The PDK used here is IHP SG13G2 with a modified .lib file: the timing, capacitance and power values were changed, while the .lef, .gds and wire RC files are unchanged. All results below are for the modified .lib, and differ from what the original PDK gives.

**config.mk**
```make
export PLATFORM = ihp-sg13g2
export DESIGN_NAME = cpu_state_tx
export DESIGN_NICKNAME = d
export VERILOG_FILES = /design/src/rtl/cpu_state_tx.sv
export SDC_FILE = /design/constraint.sdc
export NUM_CORES = 1
export LEC_CHECK = 0
export ABC_AREA = 1
export BUFFER_PORTS_ARGS = -buffer_cell sg13g2_buf_2
export CELL_PAD_IN_SITES_DETAIL_PLACEMENT = 2
export CELL_PAD_IN_SITES_GLOBAL_PLACEMENT = 2
export CORE_MARGIN = 20
export CORE_UTILIZATION = 37
export CTS_CLUSTER_DIAMETER = 100
export DETAILED_ROUTE_END_ITERATION = 8
export LIB_FILES = /design/modified/sg13g2_stdcell_typ_1p20V_25C.lib
export PLACE_DENSITY = 0.88
export SLEW_MARGIN = 20
export SYNTH_ARGS = -nofsm -noshare
export SYNTH_HDL_FRONTEND = slang
export SYNTH_SLANG_ARGS = --single-unit
```
**constraint.sdc**
```tcl
create_clock -name clk -period 2.98 [get_ports clk]
set_clock_uncertainty 0.05 [all_clocks]
set_input_delay 0.298 -clock clk [delete_from_list [all_inputs] [get_ports clk]]
set_output_delay 0.298 -clock clk [all_outputs]
set_load 0.02 [all_outputs]
```
**src/rtl/cpu_state_tx.sv**
```systemverilog
`default_nettype none
// ============================================================================
// Module      : cpu_state_tx
// Description : Snapshots the CPU PC and R0..R7 whenever the PC changes (or
//               on a halt rising edge) and streams each snapshot as a framed
//               byte sequence over a valid/ready byte interface:
//                 sync (A5 / 5A for halt), PC, R0..R7 (big-endian), XOR csum.
// Revision    : 1.0 - initial release
// ============================================================================
module cpu_state_tx #(
  parameter int DATA_W = 32
) (
  input  logic                  clk,
  input  logic                  rst,       // asynchronous, active-low
  input  logic                  en,
  input  logic                  halt,
  input  logic [DATA_W-1:0]     pc,
  input  logic [8*DATA_W-1:0]   regs,
  output logic [7:0]            tx_data,
  output logic                  tx_valid,
  input  logic                  tx_ready,
  output logic                  busy,
  output logic [7:0]            overrun
);

  localparam int c_NB     = DATA_W / 8;
  localparam int c_NPAY   = 9 * c_NB;
  localparam int c_SNAP_W = 9 * DATA_W;
  localparam int c_IDX_W  = $clog2(c_NPAY);

  localparam logic [c_IDX_W-1:0] c_LAST_IDX = c_IDX_W'(c_NPAY - 1);

  localparam logic [7:0] c_SYNC_RUN  = 8'hA5;
  localparam logic [7:0] c_SYNC_HALT = 8'h5A;

  localparam logic [1:0] c_IDLE    = 2'd0;
  localparam logic [1:0] c_SYNC    = 2'd1;
  localparam logic [1:0] c_PAYLOAD = 2'd2;
  localparam logic [1:0] c_CSUM    = 2'd3;

  logic [1:0]          r_state;
  logic                r_first;
  logic [DATA_W-1:0]   r_last_pc;
  logic                r_halt_q;
  logic                r_pending;
  logic                r_pending_halt;
  logic [7:0]          r_overrun;
  logic [c_SNAP_W-1:0] r_snap;
  logic [c_IDX_W-1:0]  r_idx;
  logic [7:0]          r_csum;
  logic [7:0]          r_tx_data;
  logic                r_tx_valid;

  logic                w_halt_rise;
  logic                w_trig;
  logic                w_busy;
  logic                w_capture;
  logic                w_hs;
  logic                w_frame_halt;
  logic [c_SNAP_W-1:0] w_snap_in;

  // Snapshot word order in transmission order: PC in the MSBs, then R0..R7,
  // so the frame can be emitted by shifting out the top byte.
  assign w_snap_in[8*DATA_W +: DATA_W] = pc;

  for (genvar gi = 0; gi < 8; gi++) begin : g_regs
    assign w_snap_in[(7-gi)*DATA_W +: DATA_W] = regs[gi*DATA_W +: DATA_W];
  end

  assign w_halt_rise  = halt & ~r_halt_q;
  assign w_trig       = en & (r_first | (pc != r_last_pc) | w_halt_rise);
  assign w_busy       = (r_state != c_IDLE);
  assign w_capture    = ~w_busy & (w_trig | r_pending);
  assign w_hs         = r_tx_valid & tx_ready;
  // A frame is a halt frame if a halt rise was deferred or arrives right now.
  assign w_frame_halt = r_pending_halt | (w_trig & w_halt_rise);

  assign tx_data  = r_tx_data;
  assign tx_valid = r_tx_valid;
  assign busy     = w_busy;
  assign overrun  = r_overrun;

  // Trigger history: first-frame flag, last seen PC and halt level.
  always_ff @(posedge clk or negedge rst) begin
    if (!rst) begin
      r_first   <= 1'b1;
      r_last_pc <= '0;
      r_halt_q  <= 1'b0;
    end else if (w_trig) begin
      r_first   <= 1'b0;
      r_last_pc <= pc;
      r_halt_q  <= halt;
    end
  end

  // Triggers arriving while busy: coalesce one into pending, count the rest.
  always_ff @(posedge clk or negedge rst) begin
    if (!rst) begin
      r_pending      <= 1'b0;
      r_pending_halt <= 1'b0;
      r_overrun      <= 8'd0;
    end else if (w_busy) begin
      if (w_trig) begin
        if (!r_pending) begin
          r_pending <= 1'b1;
        end else if (r_overrun != 8'hFF) begin
          r_overrun <= r_overrun + 8'd1;
        end
        if (w_halt_rise) begin
          r_pending_halt <= 1'b1;
        end
      end
    end else if (w_capture) begin
      r_pending      <= 1'b0;
      r_pending_halt <= 1'b0;
    end
  end

  // Frame sequencer: capture snapshot, emit sync, payload bytes and checksum.
  always_ff @(posedge clk or negedge rst) begin
    if (!rst) begin
      r_state    <= c_IDLE;
      r_snap     <= '0;
      r_idx      <= '0;
      r_csum     <= 8'd0;
      r_tx_data  <= 8'd0;
      r_tx_valid <= 1'b0;
    end else begin
      case (r_state)
        c_IDLE: begin
          if (w_capture) begin
            r_snap     <= w_snap_in;
            r_idx      <= '0;
            r_csum     <= 8'd0;
            r_tx_data  <= w_frame_halt ? c_SYNC_HALT : c_SYNC_RUN;
            r_tx_valid <= 1'b1;
            r_state    <= c_SYNC;
          end
        end
        c_SYNC: begin
          if (w_hs) begin
            r_tx_data <= r_snap[c_SNAP_W-1 -: 8];
            r_snap    <= r_snap << 8;
            r_state   <= c_PAYLOAD;
          end
        end
        c_PAYLOAD: begin
          if (w_hs) begin
            r_csum <= r_csum ^ r_tx_data;
            if (r_idx == c_LAST_IDX) begin
              // Checksum includes the byte being accepted on this edge.
              r_tx_data <= r_csum ^ r_tx_data;
              r_state   <= c_CSUM;
            end else begin
              r_idx     <= r_idx + 1'b1;
              r_tx_data <= r_snap[c_SNAP_W-1 -: 8];
              r_snap    <= r_snap << 8;
            end
          end
        end
        c_CSUM: begin
          if (w_hs) begin
            r_tx_valid <= 1'b0;
            r_state    <= c_IDLE;
          end
        end
        default: begin
          r_tx_valid <= 1'b0;
          r_state    <= c_IDLE;
        end
      endcase
    end
  end

endmodule
`default_nettype wire

```
**ihp-sg13g2_excerpts/config.mk**
```make
# From ihp-sg13g2/config.mk (excerpt)
# A value set with ?= is a default, which the design's own settings replace.
export DONT_USE_CELLS += \
sg13g2_lgcp_1 \
sg13g2_sighold \
sg13g2_slgcp_1 \
sg13g2_dfrbp_2
export IO_PLACER_V ?= Metal2
export IO_PLACER_H ?= Metal3
export CORE_MARGIN ?= 17.5
export PLACE_DENSITY ?= 0.65
export MIN_ROUTING_LAYER    ?= Metal2
export MAX_ROUTING_LAYER    ?= Metal5
```
**ihp-sg13g2_excerpts/tech.lef**
```lef
# From ihp-sg13g2/lef/sg13g2_tech.lef (excerpt)
LAYER Metal2
  TYPE ROUTING ;
  DIRECTION VERTICAL ;
  PITCH 0.48 ;
  WIDTH 0.20 ;
END Metal2
LAYER Metal3
  TYPE ROUTING ;
  DIRECTION HORIZONTAL ;
  PITCH 0.42 ;
  WIDTH 0.20 ;
END Metal3
LAYER Metal4
  TYPE ROUTING ;
  DIRECTION VERTICAL ;
  PITCH 0.48 ;
  WIDTH 0.20 ;
END Metal4
LAYER Metal5
  TYPE ROUTING ;
  DIRECTION HORIZONTAL ;
  PITCH 0.42 ;
  WIDTH 0.20 ;
END Metal5
# From ihp-sg13g2/lef/sg13g2_stdcell.lef (excerpt)
SITE CoreSite
  CLASS CORE ;
  SIZE 0.48 BY 3.78 ;
END CoreSite
```
**ihp-sg13g2_excerpts/setRC.tcl**
```tcl
# From ihp-sg13g2/setRC.tcl (excerpt)
# kohm/um and pF/um, for estimates until the routed wires are extracted.
set_layer_rc -layer Metal2 -resistance 2.53519E-03 -capacitance 1.69121E-04
set_layer_rc -layer Metal3 -resistance 1.54329E-03 -capacitance 1.82832E-04
set_layer_rc -layer Metal4 -resistance 6.31424E-04 -capacitance 1.66454E-04
set_layer_rc -layer Metal5 -resistance 6.84051E-04 -capacitance 8.57431E-05
set_wire_rc -signal -resistance 2.07259E-03 -capacitance 1.73072E-04
set_wire_rc -clock -resistance 2.48603E-03 -capacitance 1.44812E-04
```
**ihp-sg13g2_excerpts/modified/cells.lib**
```liberty
/* modified .lib: these are not the original PDK's values */
/* Excerpt of the modified library that the flow read. Cells: for some kinds of gate, the type with
   the most instances after synthesis of run 1. Some cells of the worst setup path after synthesis
   of run 1 are included. Some of that path's arcs have their delay table, with only the index
   points near the path's slews and loads. The other tables are samples, cut to their first index
   points. Everything else is left out. */
/* /design/modified/sg13g2_stdcell_typ_1p20V_25C.lib (modified) */
library (sg13g2_stdcell_typ_1p20V_25C) {
  delay_model : table_lookup;
  capacitive_load_unit (1,pf);
  leakage_power_unit : "1pW";
  time_unit : "1ns";
  voltage_unit : "1V";
  input_threshold_pct_fall : 50;
  input_threshold_pct_rise : 50;
  nom_voltage : 1.2;
  output_threshold_pct_fall : 50;
  output_threshold_pct_rise : 50;
  slew_lower_threshold_pct_fall : 20;
  slew_lower_threshold_pct_rise : 20;
  slew_upper_threshold_pct_fall : 80;
  slew_upper_threshold_pct_rise : 80;
  power_lut_template (POWER_7x7ds1) {
    variable_1 : input_transition_time;
    variable_2 : total_output_net_capacitance;
  }
  lu_table_template (TIMING_DELAY_7x7ds1) {
    variable_1 : input_net_transition;
    variable_2 : total_output_net_capacitance;
  }
  power_lut_template (passive_POWER_7x1ds1) {
    variable_1 : input_transition_time;
  }
  cell (sg13g2_a21o_1) {
    area : 12.7008;
    cell_leakage_power : 74.3991;
    pin (X) {
      direction : "output";
      function : "((A1*A2)+B1)";
      max_capacitance : 0.3;
      timing () {
        related_pin : "A1";
        timing_sense : positive_unate;
        timing_type : combinational;
        cell_rise (TIMING_DELAY_7x7ds1) {
          index_1 ("0.0186, 0.0966, 0.174");
          index_2 ("0.001, 0.0234, 0.039");
          values ( \
            "0.0953071, 0.178723, 0.230658", \
            "0.137639, 0.221202, 0.273112", \
            "0.167639, 0.252527, 0.304478" \
          );
        }
      }
    }
    pin (A1) {
      direction : "input";
      capacitance : 0.00312522;
    }
    pin (A2) {
      direction : "input";
      capacitance : 0.00322844;
    }
    pin (B1) {
      direction : "input";
      capacitance : 0.00302637;
    }
  }
  cell (sg13g2_buf_2) {
    area : 9.072;
    cell_leakage_power : 108.927;
    pin (X) {
      direction : "output";
      function : "A";
      max_capacitance : 0.6;
    }
    pin (A) {
      direction : "input";
      capacitance : 0.00295976;
    }
  }
  cell (sg13g2_buf_8) {
    area : 23.5872;
    pin (X) {
      direction : "output";
      function : "A";
      max_capacitance : 2.4;
      timing () {
        related_pin : "A";
        timing_sense : positive_unate;
        timing_type : combinational;
        cell_fall (TIMING_DELAY_7x7ds1) {
          index_1 ("0.0186, 0.0966");
          index_2 ("0.001, 0.1872");
          values ( \
            "0.0775402, 0.158158", \
            "0.123244, 0.20535" \
          );
        }
      }
    }
    pin (A) {
      direction : "input";
      capacitance : 0.00967933;
    }
  }
  cell (sg13g2_dfrbpq_1) {
    area : 48.9888;
    cell_leakage_power : 311.415;
    pin (Q) {
      direction : "output";
      function : "IQ";
      max_capacitance : 0.3;
      timing () {
        related_pin : "CLK";
        timing_sense : non_unate;
        timing_type : rising_edge;
        cell_rise (TIMING_DELAY_7x7ds1) {
          index_1 ("0.0186, 0.0966");
          index_2 ("0.001, 0.0234");
          values ( \
            "0.107855, 0.152874", \
            "0.133779, 0.179194" \
          );
        }
      }
    }
    pin (CLK) {
      direction : "input";
      capacitance : 0.00373907;
      internal_power () {
        rise_power (passive_POWER_7x1ds1) {
          index_1 ("0.0186, 0.0966");
          values ( \
            "0.0133666, 0.0128992" \
          );
        }
      }
    }
    pin (D) {
      direction : "input";
      capacitance : 0.00191649;
    }
    pin (RESET_B) {
      direction : "input";
      capacitance : 0.00686699;
    }
    ff (IQ,IQN) {
      clear : "RESET_B'";
      clocked_on : "CLK";
      next_state : "D";
    }
  }
  cell (sg13g2_inv_1) {
    area : 5.4432;
    cell_leakage_power : 32.7617;
    pin (Y) {
      direction : "output";
      function : "!(A)";
      max_capacitance : 0.3;
      timing () {
        related_pin : "A";
        timing_sense : negative_unate;
        timing_type : combinational;
        cell_fall (TIMING_DELAY_7x7ds1) {
          index_1 ("0.0186, 0.0966");
          index_2 ("0.001, 0.0234");
          values ( \
            "0.0139187, 0.0505037", \
            "0.0277789, 0.082495" \
          );
        }
      }
    }
    pin (A) {
      direction : "input";
      capacitance : 0.00326889;
    }
  }
  cell (sg13g2_mux2_1) {
    area : 18.144;
    cell_leakage_power : 165.047;
    pin (X) {
      direction : "output";
      function : "(!S*A0)+(S*A1)";
      max_capacitance : 0.3;
      timing () {
        related_pin : "A0";
        timing_sense : positive_unate;
        timing_type : combinational;
        cell_rise (TIMING_DELAY_7x7ds1) {
          index_1 ("0.0186, 0.0966, 0.174");
          index_2 ("0.001, 0.0234");
          values ( \
            "0.0863164, 0.163473", \
            "0.125117, 0.202637", \
            "0.151521, 0.230016" \
          );
        }
      }
      internal_power () {
        related_pin : "S";
        rise_power (POWER_7x7ds1) {
          index_1 ("0.0186, 0.0966");
          index_2 ("0.001, 0.0234, 0.039");
          values ( \
            "0.0058999, 0.00614729, 0.00616517", \
            "0.00584053, 0.00607537, 0.00611333" \
          );
        }
      }
    }
    pin (A0) {
      direction : "input";
      capacitance : 0.00350349;
    }
    pin (A1) {
      direction : "input";
      capacitance : 0.00363461;
    }
    pin (S) {
      direction : "input";
      capacitance : 0.00636339;
    }
  }
  cell (sg13g2_nand2_2) {
    area : 10.8864;
    cell_leakage_power : 85.1154;
    pin (Y) {
      direction : "output";
      function : "!(A*B)";
      max_capacitance : 0.6;
      timing () {
        related_pin : "A";
        timing_sense : negative_unate;
        timing_type : combinational;
        cell_fall (TIMING_DELAY_7x7ds1) {
          index_1 ("0.0186, 0.0966");
          index_2 ("0.001, 0.0468, 0.078");
          values ( \
            "0.0213744, 0.098935, 0.150138", \
            "0.0374714, 0.130811, 0.182637" \
          );
        }
      }
      internal_power () {
        related_pin : "B";
        rise_power (POWER_7x7ds1) {
          index_1 ("0.0186, 0.0966, 0.174");
          index_2 ("0.001, 0.0468");
          values ( \
            "0.00253282, 0.00275175", \
            "0.00234799, 0.00257148", \
            "0.0025242, 0.00252186" \
          );
        }
      }
    }
    pin (A) {
      direction : "input";
      capacitance : 0.0062067;
    }
    pin (B) {
      direction : "input";
      capacitance : 0.00634157;
    }
  }
  cell (sg13g2_nand2b_1) {
    area : 9.072;
    pin (Y) {
      direction : "output";
      function : "!(!A_N*B)";
      max_capacitance : 0.3;
      timing () {
        related_pin : "B";
        timing_sense : negative_unate;
        timing_type : combinational;
        cell_rise (TIMING_DELAY_7x7ds1) {
          index_1 ("0.0186, 0.0966, 0.174");
          index_2 ("0.001, 0.0234");
          values ( \
            "0.0201407, 0.0696751", \
            "0.0403012, 0.103048", \
            "0.0509534, 0.129729" \
          );
        }
      }
    }
    pin (A_N) {
      direction : "input";
      capacitance : 0.00248882;
    }
    pin (B) {
      direction : "input";
      capacitance : 0.00335816;
    }
  }
  cell (sg13g2_nor2_2) {
    area : 10.8864;
    cell_leakage_power : 77.9547;
    pin (Y) {
      direction : "output";
      function : "!(A+B)";
      max_capacitance : 0.3;
      timing () {
        related_pin : "A";
        timing_sense : negative_unate;
        timing_type : combinational;
        cell_fall (TIMING_DELAY_7x7ds1) {
          index_1 ("0.0186, 0.0966, 0.174");
          index_2 ("0.001, 0.0234, 0.039");
          values ( \
            "0.0262457, 0.0564068, 0.0759138", \
            "0.0542678, 0.102082, 0.126196", \
            "0.0700287, 0.132965, 0.163262" \
          );
        }
      }
    }
    pin (A) {
      direction : "input";
      capacitance : 0.00783448;
    }
    pin (B) {
      direction : "input";
      capacitance : 0.00756583;
    }
  }
  cell (sg13g2_o21ai_1) {
    area : 9.072;
    cell_leakage_power : 45.5904;
    pin (Y) {
      direction : "output";
      function : "!((A1+A2)*B1)";
      max_capacitance : 0.3;
      timing () {
        related_pin : "A2";
        timing_sense : negative_unate;
        timing_type : combinational;
        cell_rise (TIMING_DELAY_7x7ds1) {
          index_1 ("0.0186, 0.0966");
          index_2 ("0.001, 0.0234");
          values ( \
            "0.0502961, 0.186073", \
            "0.0755918, 0.216713" \
          );
        }
      }
    }
    pin (A1) {
      direction : "input";
      capacitance : 0.00337155;
    }
    pin (A2) {
      direction : "input";
      capacitance : 0.0033406;
    }
    pin (B1) {
      direction : "input";
      capacitance : 0.00320963;
    }
  }
  cell (sg13g2_xnor2_1) {
    area : 14.5152;
    cell_leakage_power : 99.3312;
    pin (Y) {
      direction : "output";
      function : "!(A^B)";
      max_capacitance : 0.3;
      timing () {
        related_pin : "A";
        timing_sense : non_unate;
        timing_type : combinational;
        cell_rise (TIMING_DELAY_7x7ds1) {
          index_1 ("0.0186, 0.0966, 0.174");
          index_2 ("0.001, 0.0234, 0.039");
          values ( \
            "0.0375333, 0.128626, 0.190679", \
            "0.0565371, 0.150822, 0.213127", \
            "0.0683426, 0.169993, 0.232836" \
          );
        }
      }
    }
    pin (A) {
      direction : "input";
      capacitance : 0.00854512;
    }
    pin (B) {
      direction : "input";
      capacitance : 0.00773423;
    }
  }
}
```
Results with the modified .lib:
; ---- After elaboration in Yosys (flattened, before gate mapping)
; Index checks and enable logic that the tools add are counted.
[word_totals]
regBits = 357
elab_cells = 88
[classes]
add_sub_neg = 2
eq_ne = 14
n_mux = 33
bitwise_logic = 12
reduce_logical = 15
[op_table]
columns = cell, count
row1 = 2-to-1 mux 288 bit, 4
row2 = case mux 288 bit (3 select lines), 1
row3 = 2-to-1 mux 8 bit, 7
row4 = inequality test 32 bit, 1
row5 = case mux 8 bit (3 select lines), 1
row6 = 2-to-1 mux 6 bit, 3
row7 = "inequality test 2 bit, second input constant", 8
row8 = case mux 8 bit (2 select lines), 1
row9 = case mux 6 bit (2 select lines), 1
row10 = AND reduction 4 bit, 3
row11 = 2-to-1 mux 2 bit, 5
row12 = AND reduction 5 bit, 2
row13 = AND reduction 3 bit, 3
row14 = "adder 8 x 1 -> 8 bit, second input constant", 1
row15 = 2-to-1 mux 1 bit, 8
row16 = "inequality test 8 bit, second input constant", 1
row17 = case mux 2 bit (4 select lines), 1
row18 = nonzero test 2 bit, 4
row19 = XOR 8 bit, 1
row20 = "adder 6 x 1 -> 6 bit, second input constant", 1
row21 = "== test 6 bit, second input constant", 1
row22 = bitwise AND 1 bit, 5
row23 = "== test 2 bit, second input constant", 2
row24 = OR 1 bit, 4
row25 = other kinds (6), 7

; ---- Longest topological paths before layout
; Gate-level depths: netlist of run 1.
[logic_depth]
ltp_word = 9
mapped_depth = 22

; ---- Worst setup path after synthesis of run 1
; No wires, ideal clock.
[synth_path]
kind = input -> register
startpoint = input pc[16]
endpoint = register r_snap[100]
setup_ns = 0.080
arrival_ns = 1.388
required_ns = 2.850
setup_slack_ns = 1.462
path_stages = 21
n_path_buf = 4
path_cell_list = inv_2 > o21ai_1 > inv_1 > nand2b_1 > inv_1 > nand2_1 > inv_1 > nand2_2 > nor2_2 > nand2_2 > nand2_2 > buf_8 > nand2_2 > nand3_1 > inv_2 > nand3_1 > buf_16 > buf_16 > buf_16 > nand2_2 > nand2_2
[synth_via]
elab_chain_len = 8
[synth_rtl]
columns = item, line
row1 = start: declaration, 17  ; input logic [DATA_W-1:0] pc,
row2 = inequality test 32 bit, 71  ; assign w_trig = en & (r_first | (pc != r_last_pc) | w_halt_rise);
row3 = OR 1 bit (2 in series), 71
row4 = bitwise AND 1 bit, 71
row5 = OR 1 bit, 73  ; assign w_capture = ~w_busy & (w_trig | r_pending);
row6 = bitwise AND 1 bit, 73
row7 = inequality test 2 bit (no source line), --
row8 = AND reduction 5 bit (no source line), --
row9 = end signal: assignment, 132  ; r_snap <= w_snap_in;
row10 = end signal: assignment, 143  ; r_snap <= r_snap << 8;
row11 = end signal: assignment, 157  ; r_snap <= r_snap << 8;
row12 = end: declaration, 48  ; logic [c_SNAP_W-1:0] r_snap;
; No other way between the ends.
; A chain may end at the register's enable or synchronous reset.

; ---- Final worst setup path of run 1
[layout_path]
startpoint = input halt
endpoint = register r_snap[65]
[layout_via]
elab_chain_len = 7
[layout_rtl]
columns = item, line
row1 = start: declaration, 16  ; input logic halt,
row2 = bitwise AND 1 bit, 70  ; assign w_halt_rise = halt & ~r_halt_q;
row3 = OR 1 bit, 71
row4 = bitwise AND 1 bit, 71
row5 = OR 1 bit, 73
row6 = bitwise AND 1 bit, 73
row7 = inequality test 2 bit (no source line), --
row8 = AND reduction 5 bit (no source line), --
; No other way between the ends.

; ---- Cells and area after synthesis of run 1, for the excerpt's cell types
[synth_cell_usage]
columns = cell, count, total_area_um2
row1 = nand2_2, 407, 4430.8
row2 = dfrbpq_1, 357, 17489.0
row3 = mux2_1, 248, 4499.7
row4 = o21ai_1, 104, 943.5
row5 = inv_1, 88, 479.0
row6 = buf_2, 40, 362.9
row7 = xnor2_1, 26, 377.4
row8 = nand2b_1, 20, 181.4
row9 = buf_8, 14, 330.2
row10 = a21o_1, 8, 101.6
row11 = nor2_2, 2, 21.8
row12 = types not in the excerpt (11), 780, 7573.3
row13 = all cells, 2094, 36790.6

; ---- Slew, load and delay along the worst setup path after synthesis of run 1
; No wires, ideal clock.
[synth_path_start]
kind = input -> register
port_arrival_ns = 0.2980
[synth_arcs]
columns = cell, pins, edges, input_transition_ns, load_pF, arc_delay_ns
row1 = inv_2, A->Y, rise->fall, 0.0000, 0.0129, 0.0179
row2 = o21ai_1, A2->Y, fall->rise, 0.0156, 0.0033, 0.0634
row3 = inv_1, A->Y, rise->fall, 0.0605, 0.0032, 0.0260
row4 = nand2b_1, B->Y, fall->rise, 0.0173, 0.0033, 0.0249
row5 = inv_1, A->Y, rise->fall, 0.0213, 0.0032, 0.0180
row6 = nand2_1, A->Y, fall->rise, 0.0120, 0.0033, 0.0211
row7 = inv_1, A->Y, rise->fall, 0.0198, 0.0061, 0.0225
row8 = nand2_2, A->Y, fall->rise, 0.0177, 0.0078, 0.0231
row9 = nor2_2, A->Y, rise->fall, 0.0222, 0.0061, 0.0346
row10 = nand2_2, A->Y, fall->rise, 0.0236, 0.0063, 0.0227
row11 = nand2_2, A->Y, rise->fall, 0.0214, 0.0095, 0.0365
row12 = buf_8, A->X, fall->fall, 0.0315, 0.0148, 0.0911
row13 = nand2_2, A->Y, fall->rise, 0.0266, 0.0097, 0.0273
row14 = nand3_1, A->Y, rise->fall, 0.0252, 0.0064, 0.0608
row15 = inv_2, A->Y, fall->rise, 0.0666, 0.0062, 0.0260
row16 = nand3_1, A->Y, rise->fall, 0.0205, 0.0189, 0.1185
row17 = buf_16, A->X, fall->fall, 0.1359, 0.0809, 0.1566
row18 = buf_16, A->X, fall->fall, 0.0430, 0.1894, 0.1334
row19 = buf_16, A->X, fall->fall, 0.0632, 0.0610, 0.1170
row20 = nand2_2, A->Y, fall->rise, 0.0353, 0.0063, 0.0252
row21 = nand2_2, A->Y, rise->fall, 0.0214, 0.0019, 0.0235
[synth_capture]
arrival_ns = 1.3880
required_ns = 2.8495
setup_slack_ns = 1.4615

Results with the modified .lib:
==> results of run 1 <==
==> cells by family after synthesis <==
group	Yosys count	synth area share (%)
buffers and inverters	251	8.85
AOI/OAI and AO/OA	112	2.84
muxes	248	12.2
xor gates and xnor gates	26	1.03
DFF	357	47.5
and+or+nand+nor	1100	27.5
==> area by class of cell <==
type                    instances  area [um^2]
clock inverters                 3         32.7
inverters                     102          599
fillers                      6296        55400
flip-flops and latches        357        17500
repair buffers                623         5380
clock buffers                  62         2690
multi-input cells            1486        16000
==> worst max-delay path: stages <==
cell and delay [ps]:
dlygate4sd3_1 470, buf_2 140, nand2_2 70, nand2_1 40, inv_1 20, nand2_1 30, inv_1 20, nand2_1 30
inv_1 20, nand3_1 40, nor2_2 40, nand2_2 30, nand2_2 110, nand2_2 50, nand4_1 340, inv_8 80
buf_1 210, buf_1 290, buf_1 300, nand3_1 130, nand2_2 40
==> flip-flops by register name (all words and copies together) (netlist names) <==
register        flops
overrun             8
r_csum              8
r_first             1
r_halt_q            1
r_idx               6
r_last_pc          32
r_pending           1
r_pending_halt      1
r_snap            288
r_state             2
tx_data             8
tx_valid            1
==> synthesized netlist by cell type <==
| master | instances |
|---|---|
| nand3_1 | 303 |
| mux2_1 | 248 |
| xnor2_1 | 26 |
| buf_2 | 40 |
| buf_8 | 14 |
| buf_1 | 34 |
| dfrbpq_1 | 357 |
| nand4_1 | 9 |
| o21ai_1 | 104 |
| nand2_1 | 353 |
| inv_8 | 1 |
| nand2_2 | 407 |
| buf_16 | 27 |
| inv_4 | 2 |
| nand3b_1 | 5 |
| inv_2 | 11 |
| nor2_2 | 2 |
| buf_4 | 34 |
| a21o_1 | 8 |
| inv_1 | 88 |
| nor3_2 | 1 |
| nand2b_1 | 20 |
==> worst paths after layout <==
path / from / endpoint / depth (start not counted)
worst max-delay path: halt / r_snap[65] / 21
worst min-delay path: pc[12] / r_last_pc[12] / 3
worst max register to register: r_state[0] / r_snap[65] / 11
worst min register to register: r_snap[155] / r_snap[155] / 2
max in group asynchronous: rst / r_snap[142] / 5
min in group asynchronous: rst / r_snap[69] / 2
==> through the flow <==
step | hold slack, ps | setup slack [ps] | util [%] | instance area [um^2]
finish | 68.1 | 434 | 43.3 | 42200
global placement | 145 | 740 | 40.1 | 39200
detailed placement | 149 | 571 | 40.2 | 39200
global route | 1.25 | 276 | 43.3 | 42200
floorplan | 136 | 1460 | - | 36800
CTS | 2.11 | 466 | 43.2 | 42100
==> power by group through the flow <==
stage | clock (mW) | sequential [mW] | combinational [mW]
floorplan | 0 | 8.08 | 0.105
global placement | 0 | 8.06 | 0.416
detailed placement | 0 | 8.06 | 0.429
CTS | 3.83 | 7.98 | 0.444
global route | 4.01 | 7.98 | 0.486
finish | 3.81 | 7.98 | 0.444
==> repair_timing <==
item	in CTS	in global routing
setup buffers	0	0
resized for setup	0	0
hold buffers	14	6
hold endpoints to repair	14	6
==> per-layer routing <==
| metal | wire length [um] | GRT usage, % | part of all wire [%] | vias to the layer above |
|---|---|---|---|---|
| Metal1 | - | - | - | 8239 |
| Metal2 | 52400 | 24.3 | 54 | 8003 |
| Metal3 | 44100 | 16.0 | 45 | 191 |
| Metal4 | 1130 | 0.113 | 1.2 | 2 |
| Metal5 | 3 | 0 | 0.0031 | - |
==> results.json, run 1 <==
{
  "p_comb_share_pct": 3.6,
  "grt_pass1_vias": 18290,
  "pwr_density_cell_nw_per_um2": 290,
  "drc_errors": 0,
  "power.total_mw": 12.2,
  "slew_viol_final": 0,
  "syn_area_per_cell_um2": 17.6,
  "rsz0062_at_grt": "false",
  "ys_ff_latch": 357,
  "io_pins": 311,
  "grt_usage_pct": 9.90,
  "netlist-cell-type-count": 22,
  "fmax_ghz": 0.393,
  "p_leak_nw": 2610,
  "dpl.hpwl_um": 74900,
  "cts_buffers": 56,
  "rows": 82,
  "layout.cells.most_common": "nand2_2",
  "gp_congestion": 0.573,
  "drt_iter0_drc": 738,
  "diodes": 0,
  "synthesis.area_um2": 36800,
  "hold_violations": 0,
  "place.port_buffers": 310,
  "initial_core_util_pct": 37.7,
  "clock_sink_count": 357,
  "path_clk_slew_ps": 30,
  "fin_crit_ps": 2550,
  "antenna_found_initial": 0,
  "die_height_um": 355,
  "ir_worst_vdd_mv": 7.65,
  "routed_wl_um": 97600,
  "cts_tree": "done",
  "cp_max_fo": 8,
  "rrSetupSlack_ps": 740,
  "hold_path_class": "primary input to register",
  "finalNonFillerCells": 2633,
  "swShare_pct": 17.6,
  "layout_common_cells": "407 x nand2_2, 357 x dfrbpq_1, 353 x nand2_1",
  "vias_per_cell": 6.24,
  "grt-ovfl-total": 0,
  "setup_viol": 0,
  "start_kind": "primary input",
  "p_int_mw": 10.1,
  "period_share_pct": 85.4,
  "drt-pass1-iter-count": 4,
  "htreeDepth": 3,
  "via_count": 16435,
  "yosys.area.top_type": "dfrbpq_1",
  "crit_arrival_ps": 2810,
  "cp.required_ps": 3240,
  "die_width_um": 355,
  "synth_cells": 2094,
  "cts_max_path_buffers": 3,
  "setup_tns_ps": 0,
  "core_area_um2": 97600,
  "avgRoutedWirePerCell_um": 37.1,
  "fin_nets": 2919,
  "ant_nets": 0,
  "relSlewSlack_pct": 82.8,
  "switching_power_mw": 2.15,
  "drv_fanout": 0,
  "yosysTopAreaCellShare_pct": 47.5,
  "grt_max_degree": 9,
  "dp.cells": 2548,
  "ys_warn_count": 1,
  "clockRootBuffer": "buf_16",
  "syn-num-nets": 2387,
  "cap_viol_max_count": 0,
  "clock_latency_ps": 390,
  "endpoint_kind": "register",
  "critPathKind": "primary input to register",
  "syn2layout_area_growth_pct": 14.8,
  "grt_pass1_wl_um": 146000,
  "clockPowerShare_pct": 31.1,
  "synthTopCellsByArea": "dfrbpq_1 48%, mux2_1 12%, nand2_2 12%, nand3_1 7.5%, nand2_1 7.0%",
  "num_tap_cells": 0,
  "tightest_slew_ps": 430,
  "final_layout_size_suffix_gt1_share_pct": 31.5,
  "synth-seq-area-share_pct": 47.5,
  "status": "finished clean",
  "power_frac_seq_pct": 65.2,
  "die-area_um2": 126000
}
No activity file was read; power rests on OpenSTA's default activity.
==> run 2: changes to the inputs <==
--- a/config.mk
+++ b/config.mk
@@ -14,6 +14,7 @@
 export CTS_CLUSTER_DIAMETER = 100
 export DETAILED_ROUTE_END_ITERATION = 8
 export LIB_FILES = /design/modified/sg13g2_stdcell_typ_1p20V_25C.lib
+export MAX_ROUTING_LAYER = Metal4
 export PLACE_DENSITY = 0.88
 export SLEW_MARGIN = 20
 export SYNTH_ARGS = -nofsm -noshare
Results with the modified .lib:
==> run 2 against run 1 <==
  * Die area did not move
  * Via count fell by 0.82%
  * Setup slack got worse by 16 ps
  * Cell count fell by 0.15%
  * Clock-buffer cell count did not move
  * Flip-flop and latch count did not move
  * Register-to-register slack barely moved
  * First-iteration DRC count fell by 5.6%
  * Total power barely moved
  * Sequential power barely moved
  * Critical endpoint is now r_snap[66]
==> results.json, run 2 (synthesis gave the netlist of run 1 again) <==
{
  "avgRoutedWirePerCell_um": 37.0,
  "dpl.hpwl_um": 74900,
  "route.layer.metal2.wl_um": 52000,
  "start_kind": "primary input",
  "syn2layout_area_growth_pct": 14.6,
  "final_layout_size_suffix_gt1_share_pct": 31.5,
  "crit_arrival_ps": 2820,
  "crit_chain": "dlygate4sd3_1, buf_2, nand2_2, nand2_1, inv_1, nand2_1, inv_1, nand2_1, inv_1, nand3_1, nor2_2, nand2_2, nand2_2, nand2_2, nand4_1, inv_8, buf_1, buf_1, buf_1, nand3_1, nand2_2",
  "gp_congestion": 0.719,
  "whs_ps": 64.9,
  "drt-pass1-iter-count": 4,
  "die_width_um": 355,
  "clock_latency_ps": 390,
  "path_clk_slew_ps": 30,
  "rrSetupSlack_ps": 750,
  "core_area_um2": 97600,
  "vias_per_cell": 6.20,
  "fmax_ghz": 0.390,
  "drt_iter0_drc": 697,
  "cts_tree": "done",
  "final_area_um2": 42200,
  "grt_max_degree": 9,
  "cp.required_ps": 3240,
  "relSlewSlack_pct": 83.2,
  "setup_viol": 0,
  "cp_slowest_cell": "dlygate4sd3_1",
  "clockRootBuffer": "buf_16",
  "status": "finished clean",
  "hold_path_class": "primary input to register",
  "fin_nets": 2915,
  "routed_wl_um": 97200,
  "wl_metal4_um": 1270,
  "fillCellCount": 6300,
  "via_count": 16301,
  "routed-wl-metal3_um": 44000,
  "drv_fanout": 0,
  "tightest_slew_ps": 421,
  "grt_pass1_wl_um": 146000,
  "top_regs": "r_snap: 288 flops, r_last_pc: 32 flops",
  "rows": 82,
  "ir_worst_vdd_mv": 7.57,
  "top_layer_used": "Metal4",
  "worstReg2RegEnd": "r_snap[78]",
  "die-area_um2": 126000,
  "grt_usage_pct": 13.7,
  "cap_viol_max_count": 0,
  "reg2regPathDepth": 11,
  "place.port_buffers": 310,
  "initial_core_util_pct": 37.7,
  "hold_start": "pc[25]",
  "place_ws_ps": 571,
  "regMostFlops": "r_snap",
  "antenna_found_initial": 0,
  "max_stage_delay_ps": 470,
  "drc_errors": 0,
  "die_height_um": 355,
  "cp_max_fo": 8,
  "fin_crit_ps": 2560,
  "grt-ovfl-total": 0,
  "slew_viol_final": 0,
  "layout.cells.most_common": "nand2_2",
  "period_share_pct": 86.0,
  "ant_nets": 0,
  "clock_sink_count": 357,
  "min_to": "r_last_pc[25]",
  "place_area_um2": 39200,
  "grt_pass1_vias": 18378,
  "htreeDepth": 3,
  "hold_violations": 0,
  "p_leak_nw": 2610,
  "pwr_density_cell_nw_per_um2": 290,
  "endpoint_kind": "register",
  "worst_slack_ps": 418,
  "worstHoldPathCells": 3,
  "rsz0062_at_grt": "false",
  "largest_register_ffs": 288,
  "cts_buffers": 56,
  "crit-reg2reg-launch": "r_state[0]",
  "io_pins": 311,
  "postCtsSetupRepairBufs": 0,
  "diodes": 0,
  "layout_common_cells": "407 x nand2_2, 357 x dfrbpq_1, 353 x nand2_1",
  "setup_tns_ps": 0,
  "critPathKind": "primary input to register",
  "num_tap_cells": 0,
  "final_core_util_pct": 43.2,
  "cts_max_path_buffers": 3,
  "cpMostUsedCell": "nand2_2"
}
## run 2: repair_timing
action / in CTS / in global routing
hold endpoints to repair: 14 / 2
gates resized for setup: 0 / 0
hold buffers: 14 / 2
## run 2: how the worst max path moves through the flow
| stage | slack, ps | endpoint | startpoint |
|---|---|---|---|
| 2_1_floorplan | 1460 | r_snap[100] | pc[16] |
| 3_3_place_gp | 740 | r_snap[69] | halt |
| 3_5_place_dp | 570 | r_snap[67] | halt |
| 4_1_cts | 470 | r_snap[66] | halt |
| 5_1_grt | 270 | r_snap[66] | halt |
| 6_report | 420 | r_snap[66] | halt |
## run 2: through the flow
step	std cells	total power [mW]
finish	2629	12.2
global route	2629	12.5
floorplan	2094	8.19
CTS	2627	12.3
global placement	2547	8.48
detailed placement	2548	8.49
## run 2: layout make-up
| type | instances | area [um^2] | share of cell area (%) |
|---|---|---|---|
| multi-input combinational | 1486 | 16000 | 38.0 |
| sequential | 357 | 17500 | 41.5 |
| clock inverter | 3 | 32.7 | 0.0774 |
| clock buffer | 62 | 2690 | 6.38 |
| timing repair buffer | 619 | 5320 | 12.6 |
| inverter | 102 | 599 | 1.42 |
## run 2: report_power, final
group          switching, mW  internal [mW]  total [mW]
registers             0.0530           7.93        7.98
logic                  0.287          0.153       0.440
clock network           1.81           1.99        3.81
## run 2: metal layers
| layer | track usage, % | vias to the layer above |
|---|---|---|
| Metal1 | - | 8217 |
| Metal3 | 16.0 | 183 |
| Metal2 | 24.3 | 7901 |
| Metal5 | - | - |
| Metal4 | 0.0764 | 0 |
## run 2: worst max-delay path: cells and delay by family
family,cells,cell delay (ps)
buf+inv,9,1540
simple gates,12,970
==> run 3: changes to the inputs <==
--- a/config.mk
+++ b/config.mk
@@ -15,8 +15,9 @@
 export DETAILED_ROUTE_END_ITERATION = 8
 export LIB_FILES = /design/modified/sg13g2_stdcell_typ_1p20V_25C.lib
 export MAX_ROUTING_LAYER = Metal4
-export PLACE_DENSITY = 0.88
+export PLACE_DENSITY_LB_ADDON = 0.1
 export SLEW_MARGIN = 20
 export SYNTH_ARGS = -nofsm -noshare
 export SYNTH_HDL_FRONTEND = slang
 export SYNTH_SLANG_ARGS = --single-unit
+export TNS_END_PERCENT = 5
Results with the modified .lib:
==> run 3 against run 2 <==
  * Clock power decreased by 3%
  * Flip-flop and latch count stayed put
  * Via count down 6.4%
  * Combinational power down 2%
  * First-iteration DRC count fell by 34%
  * Hold slack got worse by 1.6 ps
  * Clock-buffer cell count decreased by 5
  * Setup slack improved by 140 ps
  * Global-route usage is 1.5 points lower
  * Total power fell by 1.1%
  * Fmax grew 5.8%
  * Largest cell class unchanged
  * Highest routed layer unchanged
==> results.json, run 3 (synthesis gave the netlist of run 1 again) <==
{
  "die-area_um2": 126000,
  "setup_tns_ps": 0,
  "rsz0062_at_grt": "false",
  "largest_register_ffs": 288,
  "avgRoutedWirePerCell_um": 33.1,
  "ant_nets": 0,
  "antenna_found_initial": 0,
  "grt_use_metal2_pct": 20.2,
  "drt_iter0_drc": 462,
  "p_comb_share_pct": 3.6,
  "setup_viol": 0,
  "grt_use_metal4_pct": 0.00665,
  "die_height_um": 355,
  "cp_max_fo": 8,
  "fmax_ghz": 0.413,
  "fin_nets": 2904,
  "use_metal3_pct": 15.6,
  "cts_max_path_buffers": 3,
  "clock_latency_ps": 380,
  "swShare_pct": 17.3,
  "layout_common_cells": "407 x nand2_2, 357 x dfrbpq_1, 353 x nand2_1",
  "drt-pass1-iter-count": 4,
  "final_layout_size_suffix_gt1_share_pct": 31.3,
  "syn2layout_area_growth_pct": 14.1,
  "path_clk_slew_ps": 30,
  "diodes": 0,
  "endpoint_kind": "register",
  "dpl.hpwl_um": 70000,
  "grt_pass1_wl_um": 131000,
  "status": "finished clean",
  "io_pins": 311,
  "vias_per_cell": 5.84,
  "clockPowerShare_pct": 30.5,
  "start_kind": "primary input",
  "cpMostUsedCell": "nand2_2",
  "routed_wl_um": 86600,
  "hold_path_class": "primary input to register",
  "post_cts_resized": 0,
  "ir_worst_vdd_mv": 7.96,
  "period_share_pct": 81.3,
  "drc_errors": 0,
  "relSlewSlack_pct": 81.9,
  "clockRootBuffer": "buf_16",
  "cp_slowest_cell": "dlygate4sd3_1",
  "grt-busiest-layer": "Metal2",
  "path_buf_inv": 10,
  "cp.required_ps": 3230,
  "hold_violations": 0,
  "grt_pass1_vias": 18060,
  "via_count": 15263,
  "grt_max_degree": 9,
  "cts_buffers": 54,
  "clock_sink_count": 357,
  "cts_tree": "done",
  "gp_congestion": 0.693,
  "initial_core_util_pct": 37.7,
  "htreeDepth": 3,
  "p_int_mw": 10.0,
  "place.port_buffers": 310,
  "power_frac_seq_pct": 66.0,
  "num_tap_cells": 0,
  "tightest_slew_ps": 455,
  "top_regs": "r_snap: 288 flops, r_last_pc: 32 flops",
  "slew_viol_final": 0,
  "whs_ps": 63.3,
  "crit_chain": "dlygate4sd3_1, buf_2, inv_4, nand2_1, o21ai_1, inv_1, nand2_1, inv_1, nand2_1, inv_1, nand2_2, nor2_2, nand2_2, nand2_2, nand2_2, nand4_1, inv_8, buf_2, buf_1, buf_1, nand3_1, nand2_2",
  "regMostFlops": "r_snap",
  "critPathKind": "primary input to register",
  "layout.cells.most_common": "nand2_2",
  "grt_usage_pct": 12.2,
  "crit_family": "buffers and inverters",
  "rows": 82,
  "grt-ovfl-total": 0,
  "pwr_density_cell_nw_per_um2": 288,
  "p_leak_nw": 2600,
  "switching_power_mw": 2.09,
  "die_width_um": 355,
  "crit_arrival_ps": 2670,
  "cap_viol_max_count": 0,
  "fin_crit_ps": 2420,
  "core_area_um2": 97600,
  "drv_fanout": 0,
  "max_stage_delay_ps": 440
}
run 3: path summary, 6_finish.rpt:
kind	slack (ps)	startpoint	end	cells after the start
min in group asynchronous	180	rst	r_snap[119]	1
min	60	regs[231]	r_snap[7]	3
max reg2reg	910	r_last_pc[5]	r_snap[41]	19
max in group asynchronous	1430	rst	r_snap[210]	5
min reg2reg	150	r_first	r_first	1
max	560	pc[11]	r_snap[41]	22
run 3: final cells by class:
class | count | area [um^2]
clock buffers | 57 | 2590
clock inverters | 1 | 10.9
fillers | 6333 | 55600
inverters | 102 | 599
multi-input cells | 1486 | 16000
flip-flops and latches | 357 | 17500
repair buffers | 610 | 5250
run 3: routing by layer:
layer | part of all wire (%) | routed length [um] | vias to the layer above
Metal1 | - | - | 8186
Metal2 | 51 | 44000 | 7015
Metal3 | 48 | 41900 | 62
Metal4 | 0.82 | 710 | 0
Metal5 | 0 | 0 | -
run 3: metrics by stage:
stage	setup slack (ps)	power (mW)	instance area, um^2	util, %	instances
after floorplan	1460	8.19	36800	-	2094
after global placement	639	8.49	39200	40.1	2541
after detailed placement	607	8.50	39200	40.1	2542
after CTS	576	12.2	42000	43.0	2613
after global routing	376	12.4	42000	43.0	2613
final	558	12.1	42000	43.0	2613
run 3: power groups by stage:
| stage | combinational [mW] | sequential [mW] | clock (mW) |
|---|---|---|---|
| 4_1_cts | 0.441 | 7.98 | 3.74 |
| 3_3_place_gp | 0.423 | 8.06 | 0 |
| 5_1_grt | 0.479 | 7.98 | 3.91 |
| 3_5_place_dp | 0.431 | 8.06 | 0 |
| 6_report | 0.430 | 7.98 | 3.68 |
| 2_1_floorplan | 0.105 | 8.08 | 0 |
run 3: timing repair:
item,CTS,global route
hold endpoints to repair,13,0
setup buffers,0,0
hold buffers,13,0
run 3: tightest hold or removal path, cell delays in order:
cell	delay (ps)
buf_2	90
nand4_1	40
nand2_1	40
